`src/rtl/spi_cmd_sequencer.sv`:
```
// Display-path SPI sequencer: panel power-up reset, host word FIFO, per-byte start/D-C control, delays.
// Optional spi_done watchdog enabled by defining SPI_SEQ_TIMEOUT_EN.
module spi_cmd_sequencer #(
    parameter int FIFO_DEPTH = 16,
    parameter int RST_CYCLES = 500000,
    parameter int RST_WAIT   = 6000000,
    parameter int DELAY_UNIT = 50000,
    parameter int GAP_CYCLES = 2
`ifdef SPI_SEQ_TIMEOUT_EN
    ,
    parameter int TIMEOUT    = 64
`endif
) (
    input  logic       clk_50m,
    input  logic       rst_n,
    input  logic       wr_valid,
    output logic       wr_ready,
    input  logic [9:0] wr_data,
    output logic       busy,
    output logic       init_done,
    output logic       err_timeout,
    output logic       spi_start,
    output logic [7:0] spi_data,
    input  logic       spi_done,
    output logic       lcd_dc,
    output logic       lcd_rst_n
);

    localparam int          AW           = $clog2(FIFO_DEPTH);
    localparam logic [23:0] C_RST_LOAD   = 24'(RST_CYCLES - 1);
    localparam logic [23:0] C_WAIT_LOAD  = 24'(RST_WAIT - 1);
    localparam logic [23:0] C_GAP_LOAD   = 24'(GAP_CYCLES - 1);
    localparam logic [23:0] C_DELAY_UNIT = 24'(DELAY_UNIT);
`ifdef SPI_SEQ_TIMEOUT_EN
    // WAIT_DONE is entered one cycle after spi_start, so the load is two short of TIMEOUT.
    localparam logic [23:0] C_TO_LOAD    = 24'(TIMEOUT - 2);
`endif

    typedef enum logic [2:0] {
        S_RST_HOLD,
        S_RST_WAIT,
        S_IDLE,
        S_START,
        S_WAIT_DONE,
        S_GAP,
        S_DELAY
    } state_t;

    state_t      r_state;
    logic [23:0] r_cnt;
    logic        r_init_done;
    logic        r_spi_start;
    logic [7:0]  r_spi_data;
    logic        r_lcd_dc;
    logic        r_lcd_rst_n;

    logic [9:0]  r_mem [FIFO_DEPTH];
    logic [AW:0] r_wr_ptr;
    logic [AW:0] r_rd_ptr;

    logic        w_empty;
    logic        w_full;
    logic        w_push;
    logic        w_pop;
    logic [9:0]  w_head;
    logic [23:0] w_delay_prod;

    assign w_empty      = (r_wr_ptr == r_rd_ptr);
    assign w_full       = (r_wr_ptr[AW] != r_rd_ptr[AW]) && (r_wr_ptr[AW-1:0] == r_rd_ptr[AW-1:0]);
    assign wr_ready     = rst_n & ~w_full;
    assign w_push       = wr_valid & wr_ready;
    assign w_pop        = (r_state == S_IDLE) & ~w_empty;
    assign w_head       = r_mem[r_rd_ptr[AW-1:0]];
    assign w_delay_prod = {16'd0, w_head[7:0]} * C_DELAY_UNIT;

    assign busy      = ~w_empty | (r_state != S_IDLE);
    assign init_done = r_init_done;
    assign spi_start = r_spi_start;
    assign spi_data  = r_spi_data;
    assign lcd_dc    = r_lcd_dc;
    assign lcd_rst_n = r_lcd_rst_n;

    always_ff @(posedge clk_50m) begin
        if (w_push) begin
            r_mem[r_wr_ptr[AW-1:0]] <= wr_data;
        end
    end

    always_ff @(posedge clk_50m or negedge rst_n) begin
        if (!rst_n) begin
            r_wr_ptr <= '0;
            r_rd_ptr <= '0;
        end else begin
            if (w_push) r_wr_ptr <= r_wr_ptr + 1'b1;
            if (w_pop)  r_rd_ptr <= r_rd_ptr + 1'b1;
        end
    end

`ifdef SPI_SEQ_TIMEOUT_EN
    logic r_err_timeout;
    assign err_timeout = r_err_timeout;
`else
    assign err_timeout = 1'b0;
`endif

    always_ff @(posedge clk_50m or negedge rst_n) begin
        if (!rst_n) begin
            r_state       <= S_RST_HOLD;
            r_cnt         <= C_RST_LOAD;
            r_init_done   <= 1'b0;
            r_spi_start   <= 1'b0;
            r_spi_data    <= 8'd0;
            r_lcd_dc      <= 1'b0;
            r_lcd_rst_n   <= 1'b0;
`ifdef SPI_SEQ_TIMEOUT_EN
            r_err_timeout <= 1'b0;
`endif
        end else begin
            r_spi_start <= 1'b0;
            case (r_state)
                S_RST_HOLD: begin
                    if (r_cnt == 24'd0) begin
                        r_state     <= S_RST_WAIT;
                        r_cnt       <= C_WAIT_LOAD;
                        r_lcd_rst_n <= 1'b1;
                    end else begin
                        r_cnt <= r_cnt - 24'd1;
                    end
                end
                S_RST_WAIT: begin
                    if (r_cnt == 24'd0) begin
                        r_state     <= S_IDLE;
                        r_init_done <= 1'b1;
                    end else begin
                        r_cnt <= r_cnt - 24'd1;
                    end
                end
                S_IDLE: begin
                    if (w_pop) begin
                        case (w_head[9:8])
                            2'b00, 2'b01: begin
                                r_spi_data  <= w_head[7:0];
                                r_lcd_dc    <= w_head[8];
                                r_spi_start <= 1'b1;
                                r_state     <= S_START;
                            end
                            2'b10: begin
                                r_state <= S_DELAY;
                                r_cnt   <= (w_head[7:0] == 8'd0) ? 24'd0 : w_delay_prod - 24'd1;
                            end
                            default: begin
                                r_state     <= S_RST_HOLD;
                                r_cnt       <= C_RST_LOAD;
                                r_lcd_rst_n <= 1'b0;
                            end
                        endcase
                    end
                end
                S_START: begin
                    r_state <= S_WAIT_DONE;
`ifdef SPI_SEQ_TIMEOUT_EN
                    r_cnt   <= C_TO_LOAD;
`endif
                end
                S_WAIT_DONE: begin
                    if (spi_done) begin
                        r_state <= S_GAP;
                        r_cnt   <= C_GAP_LOAD;
`ifdef SPI_SEQ_TIMEOUT_EN
                    end else if (r_cnt == 24'd0) begin
                        r_err_timeout <= 1'b1;
                        r_state       <= S_GAP;
                        r_cnt         <= C_GAP_LOAD;
                    end else begin
                        r_cnt <= r_cnt - 24'd1;
`endif
                    end
                end
                S_GAP, S_DELAY: begin
                    if (r_cnt == 24'd0) begin
                        r_state <= S_IDLE;
                    end else begin
                        r_cnt <= r_cnt - 24'd1;
                    end
                end
                default: begin
                    r_state     <= S_RST_HOLD;
                    r_cnt       <= C_RST_LOAD;
                    r_lcd_rst_n <= 1'b0;
                end
            endcase
        end
    end

endmodule

```
`config.mk`:
```
export PLATFORM = ihp-sg13g2
export DESIGN_NAME = spi_cmd_sequencer
export DESIGN_NICKNAME = d
export VERILOG_FILES = /design/src/rtl/spi_cmd_sequencer.sv
export SDC_FILE = /design/constraint.sdc
export NUM_CORES = 1
export LEC_CHECK = 0
export ABC_AREA = 1
export BUFFER_PORTS_ARGS = -buffer_cell sg13g2_buf_2
export CAP_MARGIN = 20
export CORE_ASPECT_RATIO = 0.8
export CORE_MARGIN = 24
export CORE_UTILIZATION = 30
export CTS_CLUSTER_SIZE = 7
export DETAILED_ROUTE_END_ITERATION = 6
export GPL_ROUTABILITY_DRIVEN = 0
export PLACE_DENSITY = 0.55
export SLEW_MARGIN = 10
export SYNTH_ARGS = -nofsm -noshare
export SYNTH_HDL_FRONTEND = slang
export SYNTH_SLANG_ARGS = --single-unit
```
`constraint.sdc`:
```
create_clock -name clk_50m -period 2.78 [get_ports clk_50m]
set_input_delay 0.556 -clock clk_50m [delete_from_list [all_inputs] [get_ports clk_50m]]
set_output_delay 0.556 -clock clk_50m [all_outputs]
set_load 0.02 [all_outputs]
```
# Word level (Yosys, flattened, before mapping)

Memory sizes are Yosys's and may differ from the RTL's.
Index checks and enable logic that the tools add are counted.

Register bits: 49
Memory bits (writable): 160
Output and inout port bits: 15
Word-level logic and storage cells: 78
Memories: 1

Memory list:

| memory | words | bits a word | rd ports | clocked after Yosys merged registers in | wr ports | RTL line | text |
|---|---|---|---|---|---|---|---|
| r_mem  | 16    | 10          | 1        | 0                                       | 1        | 57       | `logic [9:0] r_mem [FIFO_DEPTH];` |

$add $sub $neg: 4
Multipliers: 1
Equality and inequality tests: 19
Muxes and demuxes: 22
Bitwise operators: 8
Reduce and logical (&&, ||, !) cells: 14

Operators with widths:

| cell                    | count |
|---|---|
| $mux W24                | 5 |
| $pmux W24 S5            | 1 |
| $pmux W24 S2            | 1 |
| $sub A24 B1 Y24 const B | 2 |
| $logic_not A24 Y1       | 1 |
| $mul A8 B12 Y20 const B | 1 |
| $pmux W3 S5             | 1 |
| $mux W3                 | 4 |
| $ne A2 B2 Y1 const B    | 6 |
| $add A5 B1 Y5 const B   | 2 |
| $eq A3 B3 Y1 const B    | 3 |
| $logic_not A8 Y1        | 1 |
| $mux W1                 | 8 |
| $reduce_and A4 Y1       | 2 |
| $eq A3 B2 Y1 const B    | 2 |
| $pmux W3 S2             | 1 |
| $reduce_or A3 Y1        | 2 |
| $eq A5 B5 Y1            | 1 |
| $reduce_and A5 Y1       | 1 |
| $reduce_or A5 Y1        | 1 |
| $eq A4 B4 Y1            | 1 |
| $not A1 Y1              | 4 |
| $and A1 B1 Y1           | 3 |
| $eq A3 B1 Y1 const B    | 1 |
| 13 further kinds        | 13 |

# Longest topological paths before layout

Gate-level depths: netlist of run 1.

Depth in word-level cells: 7
Depth in mapped cells: 35
Depth with buffers taken out: 32

# Worst setup path after synthesis of run 1

Ideal clock, no wire load.

Kind: register to register
From: register r_rd_ptr[1]
To: register r_cnt[0]
Library setup time: 0.117 ns
Data arrival time: 2.360 ns
Data required time: 2.663 ns
Setup slack: 0.302 ns
Stages on the path, launching flop included: 30
Path through: dfrbpq_1 -> buf_16 -> inv_8 -> nor2_2 -> buf_8 -> buf_16 -> a21oi_1 -> nand3_1 -> nand3_1 -> nand2_2 -> buf_8 -> xor2_1 -> xnor2_1 -> nand3_1 -> a21oi_1 -> xor2_1 -> nor2_1 -> nor2_2 -> nand2_2 -> nor2_2 -> nand2_2 -> nand2_2 -> nand2_1 -> nand2_2 -> nand2_1 -> nand2_1 -> nand2_2 -> nor2_2 -> nand2_1 -> nand2_1

Longest elaborated chain between the ends: 6

Ends and longest elaborated chain:

| item                                         | RTL line | text |
|---|---|---|
| start: declaration                           | 59       | `logic [AW:0] r_rd_ptr;` |
| start signal: assignment                     | 95       | `if (w_pop) r_rd_ptr <= r_rd_ptr + 1'b1;` |
| $mem_v2 Z16 W10                              | --       |  |
| $logic_not A8 Y1 (tied with other cells)     | 149      | `r_cnt <= (w_head[7:0] == 8'd0) ? 24'd0 : w_delay_prod - 24'd1;` |
| $mux W24 or $reduce_or A2 Y1 (tied branches) | 149, 140 |  |
| $pmux W24 S2                                 | 140      | `case (w_head[9:8])` |
| $mux W24                                     | 139      | `if (w_pop) begin` |
| $pmux W24 S5                                 | 120      | `case (r_state)` |
| end signal: assignment                       | 127      | `r_cnt <= r_cnt - 24'd1;` |
| end signal: assignment                       | 135      | `r_cnt <= r_cnt - 24'd1;` |
| end signal: assignment                       | 149      |  |
| end: declaration                             | 50       | `logic [23:0] r_cnt;` |

Parallel ways exist; a longest one is shown, timed or not. The select of a mux whose other input is x is not followed.
A chain may end at the register's enable or synchronous reset.

# Worst setup path in the final report of run 1

From: register r_rd_ptr[0]
To: register r_cnt[22]

Longest elaborated chain between the ends: 7

Ends and longest elaborated chain:

| item            | RTL line | text |
|---|---|---|
| $mem_v2 Z16 W10 | --       |  |
| $mul A8 B12 Y20 | 74       | `assign w_delay_prod = {16'd0, w_head[7:0]} * C_DELAY_UNIT;` |
| $sub A24 B1 Y24 | 149      |  |
| $mux W24        | 149      |  |
| $pmux W24 S2    | 140      |  |
| $mux W24        | 139      |  |
| $pmux W24 S5    | 120      |  |

Parallel ways exist; a longest one is shown, timed or not. The select of a mux whose other input is x is not followed.

==> metrics.cfg, run 1 <==
[timing]
finalCritPeriodShare = 1.04
slew_headroom = 0.749
fin_skew_ps = 8.32
fmax_mhz = 346
fanout_violations = 0
rsz0062_at_grt = true
maxSlewViolCount = 0
fin_setup_tns_ps = -454
setup_violations = 9
tightestPinTransition_ps = 630
setup_ws_ps = -111
hold_viol_final = 0
finalCriticalPeriod_ps = 2890

[yosys]
synth_warnings = 1
synth_top_area_cell = dfrbpq_1
synth_compound_area_frac = 0.129
synth_comb_area_leader = simple AND/OR/NAND/NOR gates
postSynthAreaPerCell_sq_um = 14.2
ys_ff_latch = 209
synth_xor_area_frac = 0.0344
synthFlopType = dfrbpq_1
syn-cell-area_sq_mm = 0.0224
synthCells = 1579
yosysSeqAreaShare = 0.458
yosys.area_share.simple = 0.292
yosysTopAreaCellShare = 0.458
ys_top_cells_by_area = dfrbpq_1, nand2_1, o21ai_1, nand3_1, a21oi_1
synth.distinct_cells = 36
muxShareOfSynthArea = 0.00162

[die]
boundaryPins = 29
fp.dieArea_sq_mm = 0.103
fp.dieW_um = 353
rows = 63
core_sq_mm = 0.0726
taps = 0
start_util = 0.308
die_h_um = 292

[setup_path]
cp.required_ps = 2920
reg2reg_depth = 34
r2r_start = r_rd_ptr[0]$_DFFE_PN0P_
r2r_slack_ps = -110
path_buf_inv = 24
crit_family = buffers and inverters
critical_path.slowest_cell = dfrbpq_2
max_stage_delay_ps = 190
timing.rr.end = r_cnt[22]$_DFFE_PN0P_
cp-end-kind = flip-flop
crit_top_cell = buf_1
cp.arrival_ps = 3030
start_kind = flip-flop
path_class = reg -> reg
crit_fanout = 7

[cells_and_area]
fillers = 4675
diodes = 0
drive_above_1_share = 0.152
layout_commonest_cell = nand2_1
nNetsFinal = 2092
fin_cells = 2079
syn_to_final_growth_pct = 25.7
layout_common_cells = nand2_1, buf_1, dfrbpq_1

[clock_network]
cts_sinks = 209
clk_latency_ps = 260
tritoncts = done
numCtsBuffers = 39
root_buffer = buf_16
htree_levels = 3
clockBufferDepth = 3
clkSlewWorstSetupHoldPaths_ps = 20

[route]
route.vias.total = 11300
drt-total-wl_um = 50000
viasPerCell = 5.46
firstDrtPassIters = 4
drc_errors = 0
avgRoutedWirePerCell_um = 24.1
drt_iter0_drc = 539
drtAntennaViolNets = 0

[min_path]
whs_endpoint = r_mem[13][8]$_DFFE_PP_
hold_class = reg -> reg
worstHoldStart = r_mem[13][8]$_DFFE_PP_
whs_path_depth = 2

[place]
dp.cells = 1976
port_buffers = 27
dp_hpwl_um = 38600

[flow_run]
maxCapViolations = 0

[global_route]
antenna_found_initial = 0
track_usage = 0.0619
grt_start_max_net_pins = 9
gr-total-overflow = 0
grt_pass1_wl_um = 76300
grt_pass1_vias = 11700

[outcome]
status = finished with violations
violations = negative setup slack

[how the worst max path moves through the flow]
stage / start / to / slack [ps] / cells after the start
floorplan: r_rd_ptr[1]$_DFFE_PN0P_ / r_cnt[0]$_DFFE_PN1P_ / 300 / 29
global placement: r_rd_ptr[1]$_DFFE_PN0P_ / r_cnt[1]$_DFFE_PN1P_ / -110 / 26
detailed placement: r_rd_ptr[1]$_DFFE_PN0P_ / r_cnt[2]$_DFFE_PN1P_ / -190 / 26
CTS: r_rd_ptr[0]$_DFFE_PN0P_ / r_cnt[1]$_DFFE_PN1P_ / -4 / 31
global route: r_rd_ptr[0]$_DFFE_PN0P_ / r_cnt[3]$_DFFE_PN1P_ / -310 / 27
finish: r_rd_ptr[0]$_DFFE_PN0P_ / r_cnt[22]$_DFFE_PN0P_ / -110 / 34
[synthesized netlist by cell type, types with 3 or more instances]
cell type / number
a21o_1: 3
a21oi_1: 96
a21oi_2: 5
a22oi_1: 15
and2_1: 7
buf_1: 55
buf_16: 6
buf_2: 7
buf_4: 11
buf_8: 12
dfrbpq_1: 209
inv_1: 102
inv_2: 14
nand2_1: 361
nand2_2: 33
nand2b_1: 85
nand2b_2: 3
nand3_1: 140
nand3b_1: 6
nand4_1: 3
nor2_1: 85
nor2_2: 24
nor2b_1: 24
nor3_1: 15
o21ai_1: 193
xnor2_1: 37
xor2_1: 16
[worst min-delay path: stages, from the launching register on]
cell,delay (ps)
dfrbpq_1,170
nand2_1,40
o21ai_1,40
[repair_timing]
action                     CTS  global route
gates cloned                 0             0
setup buffers               34            33
pin swaps                   25            89
setup endpoints to repair   23            27
resized for setup           30           102
hold buffers                 0             0
[routing by layer]
metal	share of wire	vias up	wire [um]	global-route usage
Metal4	0.015	0	757	0
Metal5	0	-	0	0
Metal1	-	6127	-	-
Metal3	0.51	159	25500	0.117
Metal2	0.47	5062	23700	0.132
[stage by stage]
step	setup slack [ps]	util	instance area (sq um)	hold slack [ps]
floorplan	302	-	23500	266
global placement	-114	0.347	25200	275
detailed placement	-190	0.347	25200	279
CTS	-3.81	0.378	27400	287
global route	-309	0.387	28100	298
finish	-111	0.387	28100	284
[flip-flops by register name (all words and copies together), names as in the netlist]
name and count:
spi_start 1, r_mem 160, init_done 1, r_state 3
r_rd_ptr 5, r_cnt 24, r_wr_ptr 5, lcd_rst_n 1
spi_data 8, lcd_dc 1
[logic make-up after synthesis]
kind of cell / Yosys count
flip-flops: 209
multiplexers: 2
AND/OR/NAND/NOR: 791
buffers and inverters: 210
AO/OA/AOI/OAI: 312
other: 2
XOR/XNOR: 53
[cell type report]
type | instances | area, sq um | share of cell area
multi-input combinational | 1158 | 10500 | 0.374
sequential | 209 | 10200 | 0.364
timing repair buffer | 390 | 3580 | 0.127
clock buffer | 41 | 1860 | 0.0661
tie | 161 | 1170 | 0.0416
inverter | 119 | 735 | 0.0261
clock inverter | 1 | 5.44 | 0.000194
Power of run 1 is not shown: default switching activity piles up to over one toggle a cycle in this logic, so the estimate is an artifact.
==> run 2: changes to the inputs <==
Settings changed: RECOVER_POWER set to 25.
==> metrics.cfg, run 2 (synthesis results as in run 1) <==
[outcome]
status = finished with violations
violations = negative setup slack

[route]
drtAntennaViolNets = 0
drt_iter0_drc = 548
viasPerCell = 5.45
drt-total-wl_um = 50000
wl_metal3_um = 25500
route.vias.total = 11300
drc_errors = 0
firstDrtPassIters = 4
avgRoutedWirePerCell_um = 24.1
wl_metal4_um = 767
metal2_length_um = 23700

[timing]
maxSlewViolCount = 0
fmax_mhz = 344
fin_skew_ps = 9.23
fin_setup_tns_ps = -541
slew_headroom = 0.743
fanout_violations = 0
finalCritPeriodShare = 1.04
finalCriticalPeriod_ps = 2910
rsz0062_at_grt = true
setup_ws_ps = -125
tightestPinTransition_ps = 644
setup_violations = 9
hold_viol_final = 0

[cells_and_area]
nNetsFinal = 2092
layout_commonest_cell = nand2_1
largest_reg_flops = 160
final_util = 0.387
fillers = 4678
diodes = 0
syn_to_final_growth_pct = 25.6
layout_common_cells = nand2_1, buf_1, dfrbpq_1
drive_above_1_share = 0.145

[global_route]
grt_pass1_wl_um = 76300
gr-total-overflow = 0
antenna_found_initial = 0
track_usage = 0.0619
grt_start_max_net_pins = 9
grt_pass1_vias = 11700

[setup_path]
timing.critical_path.to = r_cnt[22]$_DFFE_PN0P_
timing.rr.end = r_cnt[22]$_DFFE_PN0P_
crit_start = r_rd_ptr[0]$_DFFE_PN0P_
crit_top_cell = buf_1
cp-end-kind = flip-flop
max_stage_delay_ps = 190
reg2reg_depth = 34
cp.arrival_ps = 3050
start_kind = flip-flop
critical_path.slowest_cell = dfrbpq_2
cp.required_ps = 2920
crit_fanout = 7
r2r_start = r_rd_ptr[0]$_DFFE_PN0P_
r2r_slack_ps = -130
path_class = reg -> reg

[die]
start_util = 0.308
rows = 63
fp.dieArea_sq_mm = 0.103
die_h_um = 292
fp.dieW_um = 353
core_sq_mm = 0.0726
taps = 0
boundaryPins = 29

[clock_network]
numCtsBuffers = 39
clkSlewWorstSetupHoldPaths_ps = 20
hold_buffers = 0
cts_sinks = 209
tritoncts = done
root_buffer = buf_16
clockBufferDepth = 3
htree_levels = 3
clk_latency_ps = 260

[place]
port_buffers = 27
place_ws_ps = -190
dp_hpwl_um = 38600

[flow_run]
maxCapViolations = 0

[min_path]
hold_class = reg -> reg
whs_path_depth = 2

-- run 2: cell count changes in the layout (fill, tap and decap cells not counted) --
| cell | delta |
|---|---|
| buf_1 | +13 |
| buf_2 | -13 |
-- run 2: worst min path at each step --
stage	end	from	slack (ps)
5_1_grt	r_mem[12][4]$_DFFE_PP_	r_mem[12][4]$_DFFE_PP_	300
3_5_place_dp	init_done$_DFFE_PN0P_	init_done$_DFFE_PN0P_	280
6_report	r_mem[13][8]$_DFFE_PP_	r_mem[13][8]$_DFFE_PP_	280
3_3_place_gp	init_done$_DFFE_PN0P_	init_done$_DFFE_PN0P_	270
2_1_floorplan	r_mem[0][0]$_DFFE_PP_	r_mem[0][0]$_DFFE_PP_	270
4_1_cts	r_mem[4][6]$_DFFE_PP_	r_mem[4][6]$_DFFE_PP_	290
-- run 2: what timing repair did --
action                                  in CTS  in global routing
resized for setup                           30                102
endpoints found under the setup margin      23                 27
setup buffers                               34                 33
pin swaps                                   25                 89
-- run 2: stage by stage --
stage,hold WS [ps],instances,area (sq um)
2_1_floorplan,266,1738,23500
3_3_place_gp,275,1976,25200
3_5_place_dp,279,1976,25200
4_1_cts,287,2049,27400
5_1_grt,298,2079,28100
6_report,284,2079,28100
-- run 2: cell type report --
class / instances / area [sq um] / area share
Clock buffer: 41 / 1860 / 0.0662
Sequential cell: 209 / 10200 / 0.365
Clock inverter: 1 / 5.44 / 0.000194
Tie cell: 161 / 1170 / 0.0416
Timing Repair Buffer: 390 / 3550 / 0.126
Inverter: 119 / 735 / 0.0262
Multi-Input combinational cell: 1158 / 10500 / 0.375
-- run 2: layer usage --
metal   vias up  track usage  share of wire
Metal1     6128            -              -
Metal2     5063        0.132           0.47
Metal3      142        0.117           0.51
Metal4        0            0          0.015
Metal5        -            0              0
-- run 2: critical path: cells and delay by family, from the launching register on --
family | cells | cell delay [ps]
xor+xnor | 1 | 110
flops | 1 | 190
buf+inv | 24 | 1720
simple gates | 8 | 710
compound gates | 1 | 70
Power of run 2 is left out for the same reason.
==> run 3: changes to the inputs <==
Settings changed: GPL_ROUTABILITY_DRIVEN 0 to unset, RECOVER_POWER 25 to 100.
==> metrics.cfg, run 3 (synthesis results as in run 1) <==
[setup_path]
path_class = reg -> reg
max_stage_delay_ps = 190
critical_path.slowest_cell = dfrbpq_2
crit_top_cell = buf_1
crit_family = buffers and inverters
cp.required_ps = 2920
cp.arrival_ps = 3050
path_buf_inv = 24
crit_start = r_rd_ptr[0]$_DFFE_PN0P_
cp-end-kind = flip-flop
crit_fanout = 7
r2r_start = r_rd_ptr[0]$_DFFE_PN0P_
start_kind = flip-flop

[timing]
finalCriticalPeriod_ps = 2910
fmax_mhz = 344
rsz0062_at_grt = true
fin_skew_ps = 9.24
setup_ws_ps = -125
setup_violations = 10
fanout_violations = 0
tightestPinTransition_ps = 632
fin_setup_tns_ps = -562
slew_headroom = 0.748
maxSlewViolCount = 0
finalCritPeriodShare = 1.05
hold_viol_final = 0

[die]
rows = 63
taps = 0
die_h_um = 292
core_sq_mm = 0.0726
boundaryPins = 29
fp.dieArea_sq_mm = 0.103
start_util = 0.308
fp.dieW_um = 353

[clock_network]
cts_sinks = 209
tritoncts = done
hold_buffers = 0
root_buffer = buf_16
numCtsBuffers = 39
clk_latency_ps = 260
htree_levels = 3
clkSlewWorstSetupHoldPaths_ps = 20
clockBufferDepth = 3

[global_route]
track_usage = 0.0619
grt_pass1_wl_um = 76300
gr-total-overflow = 0
grt_start_max_net_pins = 9
grt_pass1_vias = 11700
antenna_found_initial = 0

[route]
wl_metal4_um = 704
wl_metal3_um = 25500
avgRoutedWirePerCell_um = 24.1
drc_errors = 0
drt_iter0_drc = 546
metal2_length_um = 23800
drtAntennaViolNets = 0
route.vias.total = 11300
viasPerCell = 5.45
firstDrtPassIters = 4
drt-total-wl_um = 50000

[cells_and_area]
drive_above_1_share = 0.143
largest_reg_flops = 160
syn_to_final_growth_pct = 25.5
layout_commonest_cell = nand2_1
layout_common_cells = nand2_1, buf_1, dfrbpq_1
fin_cells = 2079
nNetsFinal = 2092
diodes = 0
fin_area_sq_mm = 0.0281

[min_path]
worstHoldStart = r_mem[13][8]$_DFFE_PP_
hold_class = reg -> reg

[outcome]
violations = negative setup slack
status = finished with violations

[place]
gp_congestion = 0.467
port_buffers = 27
place_ws_ps = -190
dp_hpwl_um = 38600
dp.cells = 1976
place_area_sq_mm = 0.0252

[flow_run]
maxCapViolations = 0

==> run 3: changes by cell type in the layout (fill, tap and decap cells not counted) <==
cell,previous run,this run
buf_2,50,46
inv_4,3,2
nand2_2,72,71
inv_2,18,19
nand2_1,322,323
buf_1,297,301
==> run 3: layout make-up <==
type,instances,area [sq um]
Fill cell,4682,44500
Multi-Input combinational cell,1158,10500
Sequential cell,209,10200
Timing Repair Buffer,390,3550
Clock buffer,41,1860
Tie cell,161,1170
Inverter,119,731
Clock inverter,1,5.44
==> run 3: stage by stage <==
step / utilization / hold WS (ps)
5_1_grt: 0.387 / 298
3_5_place_dp: 0.347 / 279
4_1_cts: 0.378 / 287
3_3_place_gp: 0.347 / 275
2_1_floorplan: - / 266
6_report: 0.387 / 284
==> run 3: path summary, 6_finish.rpt <==
path / endpoint / slack [ps] / depth (start not counted)
hold / removal: r_mem[13][8]$_DFFE_PP_ / 280 / 2
max in group asynchronous: r_cnt[6]$_DFFE_PN0P_ / 1450 / 4
hold reg to reg: r_mem[13][8]$_DFFE_PP_ / 280 / 2
setup / recovery: r_cnt[22]$_DFFE_PN0P_ / -130 / 34
setup reg to reg: r_cnt[22]$_DFFE_PN0P_ / -130 / 34
min in group asynchronous: r_cnt[4]$_DFFE_PN1P_ / 630 / 1
==> run 3: timing repair <==
item / in CTS / in global routing
pin swaps: 25 / 89
gates resized for setup: 30 / 102
endpoints found under the setup margin: 23 / 27
setup buffers: 34 / 33
==> run 3: metal layers <==
metal / GRT usage / part of all wire / vias up
Metal5: 0 / 0 / -
Metal3: 0.117 / 0.51 / 143
Metal1: - / - / 6129
Metal4: 0 / 0.014 / 0
Metal2: 0.132 / 0.48 / 5064
==> run 3: tightest hold or removal path: stages (launching register included) <==
cell and delay, ps:
dfrbpq_1 170, nand2_1 40, o21ai_1 40
Power of run 3 is left out for the same reason.
